File: src/rtl/program_loader.sv
`default_nettype none
// ============================================================================
// Module      : program_loader
// Description : Byte-stream program loader. It receives a word count, then
//               big-endian instruction words, then an XOR checksum. It writes
//               the words into program memory and holds the CPU in reset until
//               a load completes with a good checksum.
// Revision    : 1.0 - initial release
// ============================================================================
module program_loader #(
    parameter int          MEMORY_DEPTH = 32,
    parameter logic [31:0] BASE_ADDR    = 32'h0040_0000
) (
    input  logic        clk,
    input  logic        reset,
    input  logic        start,
    input  logic [7:0]  rx_data,
    input  logic        rx_valid,
    output logic        rx_ready,
    output logic        mem_we,
    output logic [31:0] mem_addr,
    output logic [31:0] mem_wdata,
    output logic        cpu_reset,
    output logic        busy,
    output logic        done,
    output logic        error
);

    // One extra count of headroom, so that N == MEMORY_DEPTH fits without wrapping
    localparam int c_idx_w = $clog2(MEMORY_DEPTH + 1);

    typedef enum logic [2:0] {
        S_IDLE  = 3'd0,
        S_LEN   = 3'd1,
        S_DATA  = 3'd2,
        S_WRITE = 3'd3,
        S_CSUM  = 3'd4,
        S_DONE  = 3'd5,
        S_ERROR = 3'd6
    } state_t;

    state_t               r_state;
    state_t               w_next_state;
    logic [7:0]           r_len;
    logic [c_idx_w-1:0]   r_word_idx;
    logic [1:0]           r_byte_cnt;
    logic [7:0]           r_csum;
    logic [23:0]          r_word;
    logic [31:0]          r_mem_addr;
    logic [31:0]          r_mem_wdata;

    logic w_rx_ready;
    logic w_accept;
    logic w_len_bad;
    logic w_last_word;

    assign w_rx_ready  = (r_state == S_LEN) || (r_state == S_DATA) || (r_state == S_CSUM);
    assign w_accept    = rx_valid && w_rx_ready;
    assign w_len_bad   = (rx_data == 8'd0) || (32'(rx_data) > 32'(MEMORY_DEPTH));
    assign w_last_word = ((32'(r_word_idx) + 32'd1) == 32'(r_len));

    always_ff @(posedge clk or posedge reset) begin
        if (reset) begin
            r_state <= S_IDLE;
        end else begin
            r_state <= w_next_state;
        end
    end

    always_comb begin
        w_next_state = r_state;
        case (r_state)
            S_IDLE: begin
                if (start) w_next_state = S_LEN;
            end
            S_LEN: begin
                if (w_accept) w_next_state = w_len_bad ? S_ERROR : S_DATA;
            end
            S_DATA: begin
                if (w_accept && (r_byte_cnt == 2'd3)) w_next_state = S_WRITE;
            end
            S_WRITE: begin
                w_next_state = w_last_word ? S_CSUM : S_DATA;
            end
            S_CSUM: begin
                if (w_accept) w_next_state = (rx_data == r_csum) ? S_DONE : S_ERROR;
            end
            S_DONE, S_ERROR: begin
                if (start) w_next_state = S_LEN;
            end
            default: w_next_state = S_IDLE;
        endcase
    end

    // The write address and data are captured on the fourth byte, so they are
    // stable through WRITE and hold their values afterwards.
    always_ff @(posedge clk or posedge reset) begin
        if (reset) begin
            r_len       <= 8'd0;
            r_word_idx  <= '0;
            r_byte_cnt  <= 2'd0;
            r_csum      <= 8'd0;
            r_word      <= 24'd0;
            r_mem_addr  <= 32'd0;
            r_mem_wdata <= 32'd0;
        end else begin
            case (r_state)
                S_LEN: begin
                    if (w_accept && !w_len_bad) begin
                        r_len      <= rx_data;
                        r_word_idx <= '0;
                        r_byte_cnt <= 2'd0;
                        r_csum     <= 8'd0;
                    end
                end
                S_DATA: begin
                    if (w_accept) begin
                        r_word     <= {r_word[15:0], rx_data};
                        r_csum     <= r_csum ^ rx_data;
                        r_byte_cnt <= r_byte_cnt + 2'd1;
                        if (r_byte_cnt == 2'd3) begin
                            r_mem_addr  <= BASE_ADDR + (32'(r_word_idx) << 2);
                            r_mem_wdata <= {r_word, rx_data};
                        end
                    end
                end
                S_WRITE: begin
                    r_word_idx <= r_word_idx + c_idx_w'(1);
                end
                default: ;
            endcase
        end
    end

    assign rx_ready  = w_rx_ready;
    assign mem_we    = (r_state == S_WRITE);
    assign mem_addr  = r_mem_addr;
    assign mem_wdata = r_mem_wdata;
    assign cpu_reset = (r_state != S_DONE);
    assign busy      = (r_state == S_LEN) || (r_state == S_DATA) ||
                       (r_state == S_WRITE) || (r_state == S_CSUM);
    assign done      = (r_state == S_DONE);
    assign error     = (r_state == S_ERROR);

endmodule
`default_nettype wire

File: config.mk
export PLATFORM = ihp-sg13g2
export DESIGN_NAME = program_loader
export DESIGN_NICKNAME = d
export VERILOG_FILES = /design/src/rtl/program_loader.sv
export SDC_FILE = /design/constraint.sdc
export NUM_CORES = 1
export LEC_CHECK = 0
export BUFFER_PORTS_ARGS = -buffer_cell sg13g2_buf_2
export CAP_MARGIN = 20
export CORE_UTILIZATION = 55
export CTS_BUF_LIST = sg13g2_buf_4 sg13g2_buf_8
export CTS_CLUSTER_DIAMETER = 80
export DETAILED_ROUTE_END_ITERATION = 16
export GPL_ROUTABILITY_DRIVEN = 0
export GPL_TIMING_DRIVEN = 0
export PLACE_DENSITY_LB_ADDON = 0.25
export SLEW_MARGIN = 20
export SYNTH_ARGS = -nofsm -noshare
export SYNTH_HDL_FRONTEND = slang
export SYNTH_SLANG_ARGS = --single-unit
File: constraint.sdc
create_clock -name clk -period 6.8 [get_ports clk]
set_clock_uncertainty 0.2 [all_clocks]
set_input_delay 1.36 -clock clk [delete_from_list [all_inputs] [get_ports clk]]
set_output_delay 1.36 -clock clk [all_outputs]
set_load 0.02 [all_outputs]
==> results.ini, run 1 <==
[outcome]
status = finished, violations left
violations = max-fanout violations

[worst_setup_path]
required_ns = 5.24
end_kind = output port
cp-start-kind = register
cp.arrival_ns = 1.53
cp_max_fo = 8
worstSetupPathType = register to output port

[logic_synthesis]
synth-seq-area-share_pct = 58.2
synth_cells = 358
syn_area_mm2 = 0.00758
synth_top_area_share_pct = 58.2
ys.flop_type = dfrbpq_1
synth_area_leaders = dfrbpq_1 (58%), mux2_1 (17%), o21ai_1 (3.6%), nor2b_1 (3.1%), buf_1 (2.8%)
synth_seq_cells = 90
synth.distinct_cells = 34
post-synth-top-count-cell = dfrbpq_1
avgSynthCellArea_um2 = 21.2
synth.largest_area_cell = dfrbpq_1
ys_warn_count = 1
synthTopCellsByCount = dfrbpq_1 (90), mux2_1 (72), o21ai_1 (30)

[sta]
hold_viol = 0
drv_fanout = 1
min_period_over_period_pct = 45.4
setup_tns_ns = 0
rsz0062_at_grt = no
relSlewSlack_pct = 85.2
slew_viol_final = 0
fmax_mhz = 324
tightest_slew_ns = 0.370
final.min_clock_period_ns = 3.09
setup_viol = 0

[clocking]
htreeDepth = 4
cts.clk_slew.worst_paths_ns = 0.04
cts_buffers = 17
clockRootBuffer = buf_4
cts.path.max_buffers = 2
insertion_delay_ns = 0.34
cts_hold_buf = 0
post_cts_resized = 0
postCtsSetupBuffers = 0
cts.sink_count = 90
cts_tree = done

[drt]
drt-pass1-iter-count = 4
post_drt_wl_per_cell_um = 27.4
totalWireLength_um = 13400
vias = 2898
viasPerCell = 5.91
initialDrtViolationCount = 165
ant_nets = 0
drc = 0

[final_layout]
fillCellCount = 634
area_growth_pct = 17.4
antenna_cells = 0
final_cells = 490
drive_gt1_share_pct = 19.2
layout.nets = 498

[global_routing]
overflow = 0
antenna_found_initial = 0
grt_max_degree = 17
grt_pass1_wl_um = 21300
first_global_vias = 3116
track_usage_pct = 8.19

[placement]
port-buffer-count = 56
dp_cells = 467
dp_hpwl_um = 10300

[die]
io_pins = 82
start_util_pct = 57.1
chipWidth_um = 152
dieArea_mm2 = 0.0232
row_count = 30
core_area_mm2 = 0.0133
taps = 0
die_h_um = 152

[power_and_ir_drop]
leakagePower_nw = 332
seq_power_share_pct = 56.6
powerDensity_mw_per_mm2 = 221
swShare_pct = 24.2
p_clk_share_pct = 15.9
power_frac_comb_pct = 27.5
switchingPower_uw = 477
total_power_mw = 1.97
vdd_drop_max_uv = 2250
p_int_mw = 1.49

[worst_hold_path]
hold_path_class = register to register

[run]
cap_viol_max_count = 0

==> placed cells by master, fill, tap and decap left out, types with 6 or more instances in the layout <==
cell / count
buf_4: 6
tielo: 25
nor2_1: 11
buf_1: 58
o21ai_1: 30
mux2_1: 72
buf_2: 61
buf_8: 19
nor3_1: 7
nand2_1: 18
dfrbpq_1: 90
inv_1: 12
nor2b_1: 26
==> final cells by class <==
class	count	area [um2]	share of cell area, %
Timing Repair Buffer	85	719	8.08
Buffer	42	399	4.49
Clock inverter	6	32.7	0.367
Inverter	7	39.9	0.449
Sequential cell	90	4410	49.6
Clock buffer	17	392	4.41
Tie cell	25	181	2.04
Multi-Input combinational cell	218	2720	30.6
==> worst max-delay path: stages, from the launching register on <==
cell      delay (ns)
dfrbpq_1        0.19
buf_4           0.10
buf_1           0.16
nor2b_1         0.20
nand2_1         0.24
inv_2           0.15
buf_2           0.14
==> registers in the layout, summed over array words and instances (netlist names) <==
register    flops
r_word_idx      6
r_len           8
r_byte_cnt      2
mem_wdata      32
r_word         24
r_csum          8
mem_addr        7
r_state         3
==> cell families after synthesis <==
group	count (synthesis)	share of synthesized area [%]
xor gates and xnor gates	8	1.53
and+or+nand+nor	95	11.5
DFF	90	58.2
buffers and inverters	49	5.79
muxes	72	17.2
other	1	0.0958
AOI/OAI and AO/OA	43	5.67
==> path summary, 6_finish.rpt <==
kind | cells past startpoint | from | end | slack, ns
worst min-delay path | 1 | r_len[7] | r_len[7] | 0.08
min in group asynchronous | 4 | reset | r_word[1] | 1.33
worst max-delay path | 6 | r_state[1] | mem_we | 3.71
worst max register to register | 11 | r_state[2] | mem_wdata[28] | 4.71
worst min register to register | 1 | r_len[7] | r_len[7] | 0.08
max in group asynchronous | 6 | reset | r_word[10] | 4.49
==> through the flow <==
stage | instance area, um2 | worst slack (ns) | util [%] | hold slack [ns]
CTS | 8900 | 3.71 | 67.0 | 0.0771
global placement | 8260 | 2.85 | 62.2 | 0.0690
global route | 8900 | 3.56 | 67.0 | 0.0940
finish | 8900 | 3.71 | 67.0 | 0.0783
floorplan | 7750 | 3.48 | - | 0.0569
detailed placement | 8470 | 3.72 | 63.8 | 0.0663
==> layer usage <==
layer	track usage [%]	wire length, um
Metal5	0	0
Metal4	0.137	220
Metal3	13.1	6160
Metal2	20.4	7060
==> power by group through the flow <==
| stage | combinational, mW | sequential, mW | clock (mW) |
|---|---|---|---|
| finish | 0.541 | 1.11 | 0.313 |
| global route | 0.592 | 1.13 | 0.343 |
| CTS | 0.547 | 1.11 | 0.318 |
| detailed placement | 0.544 | 1.12 | 0 |
| global placement | 0.517 | 1.12 | 0 |
| floorplan | 0.322 | 1.16 | 0 |
Note: power is estimated with default switching activity, not from simulation.
==> inputs of run 2 (changes only) <==
--- a/config.mk
+++ b/config.mk
@@ -7,7 +7,7 @@
 export LEC_CHECK = 0
 export BUFFER_PORTS_ARGS = -buffer_cell sg13g2_buf_2
 export CAP_MARGIN = 20
-export CORE_UTILIZATION = 55
+export CORE_UTILIZATION = 51
 export CTS_BUF_LIST = sg13g2_buf_4 sg13g2_buf_8
 export CTS_CLUSTER_DIAMETER = 80
 export DETAILED_ROUTE_END_ITERATION = 16
==> constraint.sdc (replaced) <==
create_clock -name clk -period 2.7 [get_ports clk]
set_clock_uncertainty 0.2 [all_clocks]
set_input_delay 0.54 -clock clk [delete_from_list [all_inputs] [get_ports clk]]
set_output_delay 0.54 -clock clk [all_outputs]
set_load 0.02 [all_outputs]
==> results.ini, run 2 (synthesis results as in run 1) <==
[die]
taps = 0
dieArea_mm2 = 0.0246
io_pins = 82
chipWidth_um = 157
row_count = 31
start_util_pct = 53.3
core_area_mm2 = 0.0142
die_h_um = 157

[sta]
worst_slack_ns = 0.443
relSlewSlack_pct = 86.0
fmax_mhz = 443
final.min_clock_period_ns = 2.26
setup_viol = 0
min_period_over_period_pct = 83.6
hold_viol = 0
slew_viol_final = 0
drv_fanout = 1
tightest_slew_ns = 0.352
rsz0062_at_grt = no

[worst_setup_path]
max_stage_delay_ns = 0.26
path_buf_inv = 4
crit_chain = buf_4, buf_1, nor2b_1, nand2_1, inv_2, buf_2
worst-r2r-cell-count = 11
rrSetupSlack_ns = 0.63
reg2reg_from = r_state[2]
endpoint = mem_we
slowest_stage = nand2_1
path_depth = 6
cp_max_fo = 8
regToRegEndpoint = mem_addr[2]
path_delay_family = buffers and inverters
required_ns = 1.96
worstSetupPathType = register to output port
cp.arrival_ns = 1.52
cp-start-kind = register
end_kind = output port
cp-startpoint = r_state[1]

[final_layout]
antenna_cells = 0
drive_gt1_share_pct = 19.2
final_cells = 490
largest_reg_flops = 32
layout_common_cells = dfrbpq_1 (90), mux2_1 (72), buf_2 (61)
final_common_cell = dfrbpq_1
layout.nets = 498
area_growth_pct = 17.4

[global_routing]
overflow = 0
grt_max_degree = 17
first_global_vias = 3089
antenna_found_initial = 0
grt_pass1_wl_um = 21000
track_usage_pct = 7.67

[power_and_ir_drop]
seq_power_share_pct = 56.6
power_frac_comb_pct = 27.6
vdd_drop_max_uv = 10500
switchingPower_mw = 1.20
powerDensity_mw_per_mm2 = 556
p_int_mw = 3.75
swShare_pct = 24.2
leakagePower_nw = 391
p_clk_share_pct = 15.8

[drt]
drc = 0
totalWireLength_um = 13300
initialDrtViolationCount = 141
drt-pass1-iter-count = 4
vias = 2813
viasPerCell = 5.74
ant_nets = 0
post_drt_wl_per_cell_um = 27.1

[clocking]
cts_tree = done
cts_buffers = 17
cts.sink_count = 90
htreeDepth = 4
postCtsSetupBuffers = 0
clockRootBuffer = buf_4
cts.path.max_buffers = 2
post_cts_resized = 0
insertion_delay_ns = 0.34
cts_hold_buf = 0
cts.clk_slew.worst_paths_ns = 0.04

[placement]
port-buffer-count = 56
dp_hpwl_um = 10300
pre_cts_slack_ns = 0.443
dp_cells = 467

[run]
cap_viol_max_count = 0

[outcome]
violations = max-fanout violations
status = finished, violations left

[worst_hold_path]
hold_path_class = register to register

==> run 2: cell counts in the layout (fill, tap and decap cells not counted) <==
Identical to the previous run, type by type.
==> run 2: power groups by stage <==
stage	clock (mW)	sequential (mW)	combinational, mW
floorplan	0	2.92	0.812
global placement	0	2.82	1.31
detailed placement	0	2.82	1.37
CTS	0.792	2.80	1.38
global route	0.849	2.85	1.49
finish	0.782	2.80	1.37
==> run 2: through the flow <==
step / utilization, % / hold slack (ns) / total power, mW / area, um2 / setup TNS [ns]
after detailed placement: 59.5 / 0.0707 / 4.20 / 8470 / 0
after floorplan: - / 0.0569 / 3.73 / 7750 / 0
after global placement: 58.1 / 0.0681 / 4.12 / 8260 / -38.12
after CTS: 62.5 / 0.0835 / 4.98 / 8900 / 0
final: 62.5 / 0.0875 / 4.95 / 8900 / 0
after global routing: 62.5 / 0.0978 / 5.19 / 8900 / 0
==> run 2: area by class of cell <==
cell class              count  area (um2)
fillers                   701        5330
clock inverters             6        32.7
flip-flops and latches     90        4410
clock buffers              17         392
repair buffers             85         719
inverters                   7        39.9
multi-input cells         218        2720
plain buffers              42         399
tie cells                  25         181
==> run 2: worst min path at each step <==
stage | startpoint | endpoint | slack, ns | cells after the start
after floorplan | r_len[7] | r_len[7] | 0.06 | 1
after global placement | r_len[7] | r_len[7] | 0.07 | 1
after detailed placement | r_len[7] | r_len[7] | 0.07 | 1
after CTS | r_len[7] | r_len[7] | 0.08 | 1
after global routing | r_len[7] | r_len[7] | 0.1 | 1
final | r_len[7] | r_len[7] | 0.09 | 1
==> run 2: worst register-to-register path: cells and delay by family, from the launching register on <==
family / cells / stage delay [ns]
buffers and inverters: 7 / 0.99
DFF: 1 / 0.17
muxes: 1 / 0.21
and+or+nand+nor: 3 / 0.38
==> run 2: per-layer routing <==
| layer | track usage [%] | routed length, um |
|---|---|---|
| Metal5 | 0 | 0 |
| Metal4 | 0 | 128 |
| Metal3 | 12.8 | 6190 |
| Metal2 | 18.5 | 6990 |
==> inputs of run 3 (changes only) <==
--- a/config.mk
+++ b/config.mk
@@ -5,6 +5,7 @@
 export SDC_FILE = /design/constraint.sdc
 export NUM_CORES = 1
 export LEC_CHECK = 0
+export ABC_AREA = 1
 export BUFFER_PORTS_ARGS = -buffer_cell sg13g2_buf_2
 export CAP_MARGIN = 20
 export CORE_UTILIZATION = 51
==> constraint.sdc (replaced) <==
create_clock -name clk -period 2 [get_ports clk]
set_clock_uncertainty 0.2 [all_clocks]
set_input_delay 0.4 -clock clk [delete_from_list [all_inputs] [get_ports clk]]
set_output_delay 0.4 -clock clk [all_outputs]
set_load 0.02 [all_outputs]
==> results.ini, run 3 <==
[worst_setup_path]
required_ns = 1.40
regToRegEndpoint = r_word[20]
cp-start-kind = register
reg2reg_from = r_state[2]
rrSetupSlack_ns = 0.22
worst-r2r-cell-count = 10
cp_max_fo = 8
end_kind = output port
cp.arrival_ns = 1.23
worstSetupPathType = register to output port

[worst_hold_path]
holdPathStages = 3
hold_path_class = input port to register
min-delay-start = rx_data[7]
hold-path-endpoint = r_word[7]

[placement]
dp_hpwl_um = 10400
post_dp_cell_area_mm2 = 0.00823
port-buffer-count = 56
pre_cts_slack_ns = 0.155

[logic_synthesis]
synth_seq_cells = 90
synth.distinct_cells = 25
synth_area_leaders = dfrbpq_1 (60%), nand2_1 (9.3%), o21ai_1 (9.2%), inv_1 (3.9%), buf_1 (2.7%)
synthTopCellsByCount = nand2_1 (94), dfrbpq_1 (90), o21ai_1 (74)
synth.largest_area_cell = dfrbpq_1
avgSynthCellArea_um2 = 16.6
synth_cells = 441
synth_top_area_share_pct = 60.3
synth-seq-area-share_pct = 60.3
ys_warn_count = 1
syn_area_mm2 = 0.00732
post-synth-top-count-cell = nand2_1
ys.flop_type = dfrbpq_1

[sta]
setup_viol = 0
relSlewSlack_pct = 88.3
hold_viol = 0
min_period_over_period_pct = 91.7
fmax_mhz = 545
rsz0062_at_grt = no
drv_fanout = 1
worst_slack_ns = 0.165
slew_viol_final = 0
final.min_clock_period_ns = 1.83
tightest_slew_ns = 0.292
setup_tns_ns = 0
whs_ns = 0.0554

[clocking]
post_cts_resized = 0
cts_tree = done
clockRootBuffer = buf_4
cts_hold_buf = 0
cts.clk_slew.worst_paths_ns = 0.04
cts.path.max_buffers = 2
cts.sink_count = 90
htreeDepth = 4
postCtsSetupBuffers = 0
insertion_delay_ns = 0.33
cts_buffers = 17

[power_and_ir_drop]
leakagePower_nw = 381
powerDensity_mw_per_mm2 = 712
vdd_drop_max_uv = 18900

[drt]
vias = 3168
routed-wl-metal3_um = 6220
dr_wl_metal4_um = 269
initialDrtViolationCount = 148
viasPerCell = 5.50
ant_nets = 0
totalWireLength_um = 13300
drt-pass1-iter-count = 4
wl_metal2_um = 6770
post_drt_wl_per_cell_um = 23.1
drc = 0

[global_routing]
grt_pass1_wl_um = 21200
first_global_vias = 3303
antenna_found_initial = 0
grt_max_degree = 17
track_usage_pct = 7.81
overflow = 0

[final_layout]
area_growth_pct = 18.4
fillCellCount = 728
layout_common_cells = nand2_1 (94), dfrbpq_1 (90), o21ai_1 (74)
layout.nets = 584
drive_gt1_share_pct = 16.8
stdcell_area_mm2 = 0.00866
final_common_cell = nand2_1
antenna_cells = 0
largest_reg_flops = 32

[die]
dieArea_mm2 = 0.0240
row_count = 31
die_h_um = 155
chipWidth_um = 155
core_area_mm2 = 0.0140
start_util_pct = 52.2
io_pins = 82
taps = 0

[run]
cap_viol_max_count = 0

[outcome]
violations = max-fanout violations
status = finished, violations left

[run 3: stage by stage]
stage | util (%) | cells | total power [mW]
after floorplan | - | 465 | 4.60
after global placement | 57.1 | 521 | 5.05
after detailed placement | 58.8 | 553 | 5.13
after CTS | 61.8 | 576 | 6.19
after global routing | 61.9 | 576 | 6.48
final | 61.9 | 576 | 6.17
[run 3: per-layer routing]
layer	global-route usage [%]	share of wire, %	vias up
Metal2	18.7	51	1418
Metal4	0	2.0	2
Metal1	-	-	1705
Metal5	0	0.38	-
Metal3	13.1	47	43
[run 3: worst max-delay path by stage]
stage                    start             to  slack, ns
floorplan                reset   mem_addr[22]       0.41
global placement         reset  mem_wdata[20]       0.02
detailed placement  rx_data[2]       r_len[4]       0.15
CTS                 r_state[2]           busy       0.02
global route        r_state[2]           busy       0.03
finish              r_state[2]           busy       0.17
[run 3: layout make-up]
type                       instances  area, um2  share of cell area (%)
sequential                        90       4410                    50.9
multi-input combinational        253       2250                    25.9
timing repair buffer              88        742                    8.57
clock buffer                      17        392                    4.52
buffer                            40        330                    3.81
inverter                          57        330                    3.81
tie                               25        181                    2.09
clock inverter                     6       32.7                   0.377
[run 3: cells by family after synthesis]
| family | Yosys count | share of synthesized area, % |
|---|---|---|
| mux | 6 | 1.49 |
| flops | 90 | 60.3 |
| simple gates | 148 | 16.0 |
| other cells | 1 | 0.0992 |
| compound gates | 87 | 10.8 |
| xor+xnor | 12 | 2.38 |
| buf+inv | 97 | 9.00 |
[run 3: report_power, final]
part	total, mW	switching, mW	internal (mW)
Clock	1.06	0.450	0.612
Sequential	3.61	0.238	3.38
Combinational	1.49	0.911	0.582
Total	6.17	1.60	4.57
[run 3: worst max-delay path, cell delays in order (launching register included)]
cell and delay (ns):
dfrbpq_1 0.21, inv_2 0.06, nand2_1 0.10, nor2_2 0.12, buf_2 0.15, inv_1 0.07, nand3_1 0.06, buf_2 0.12
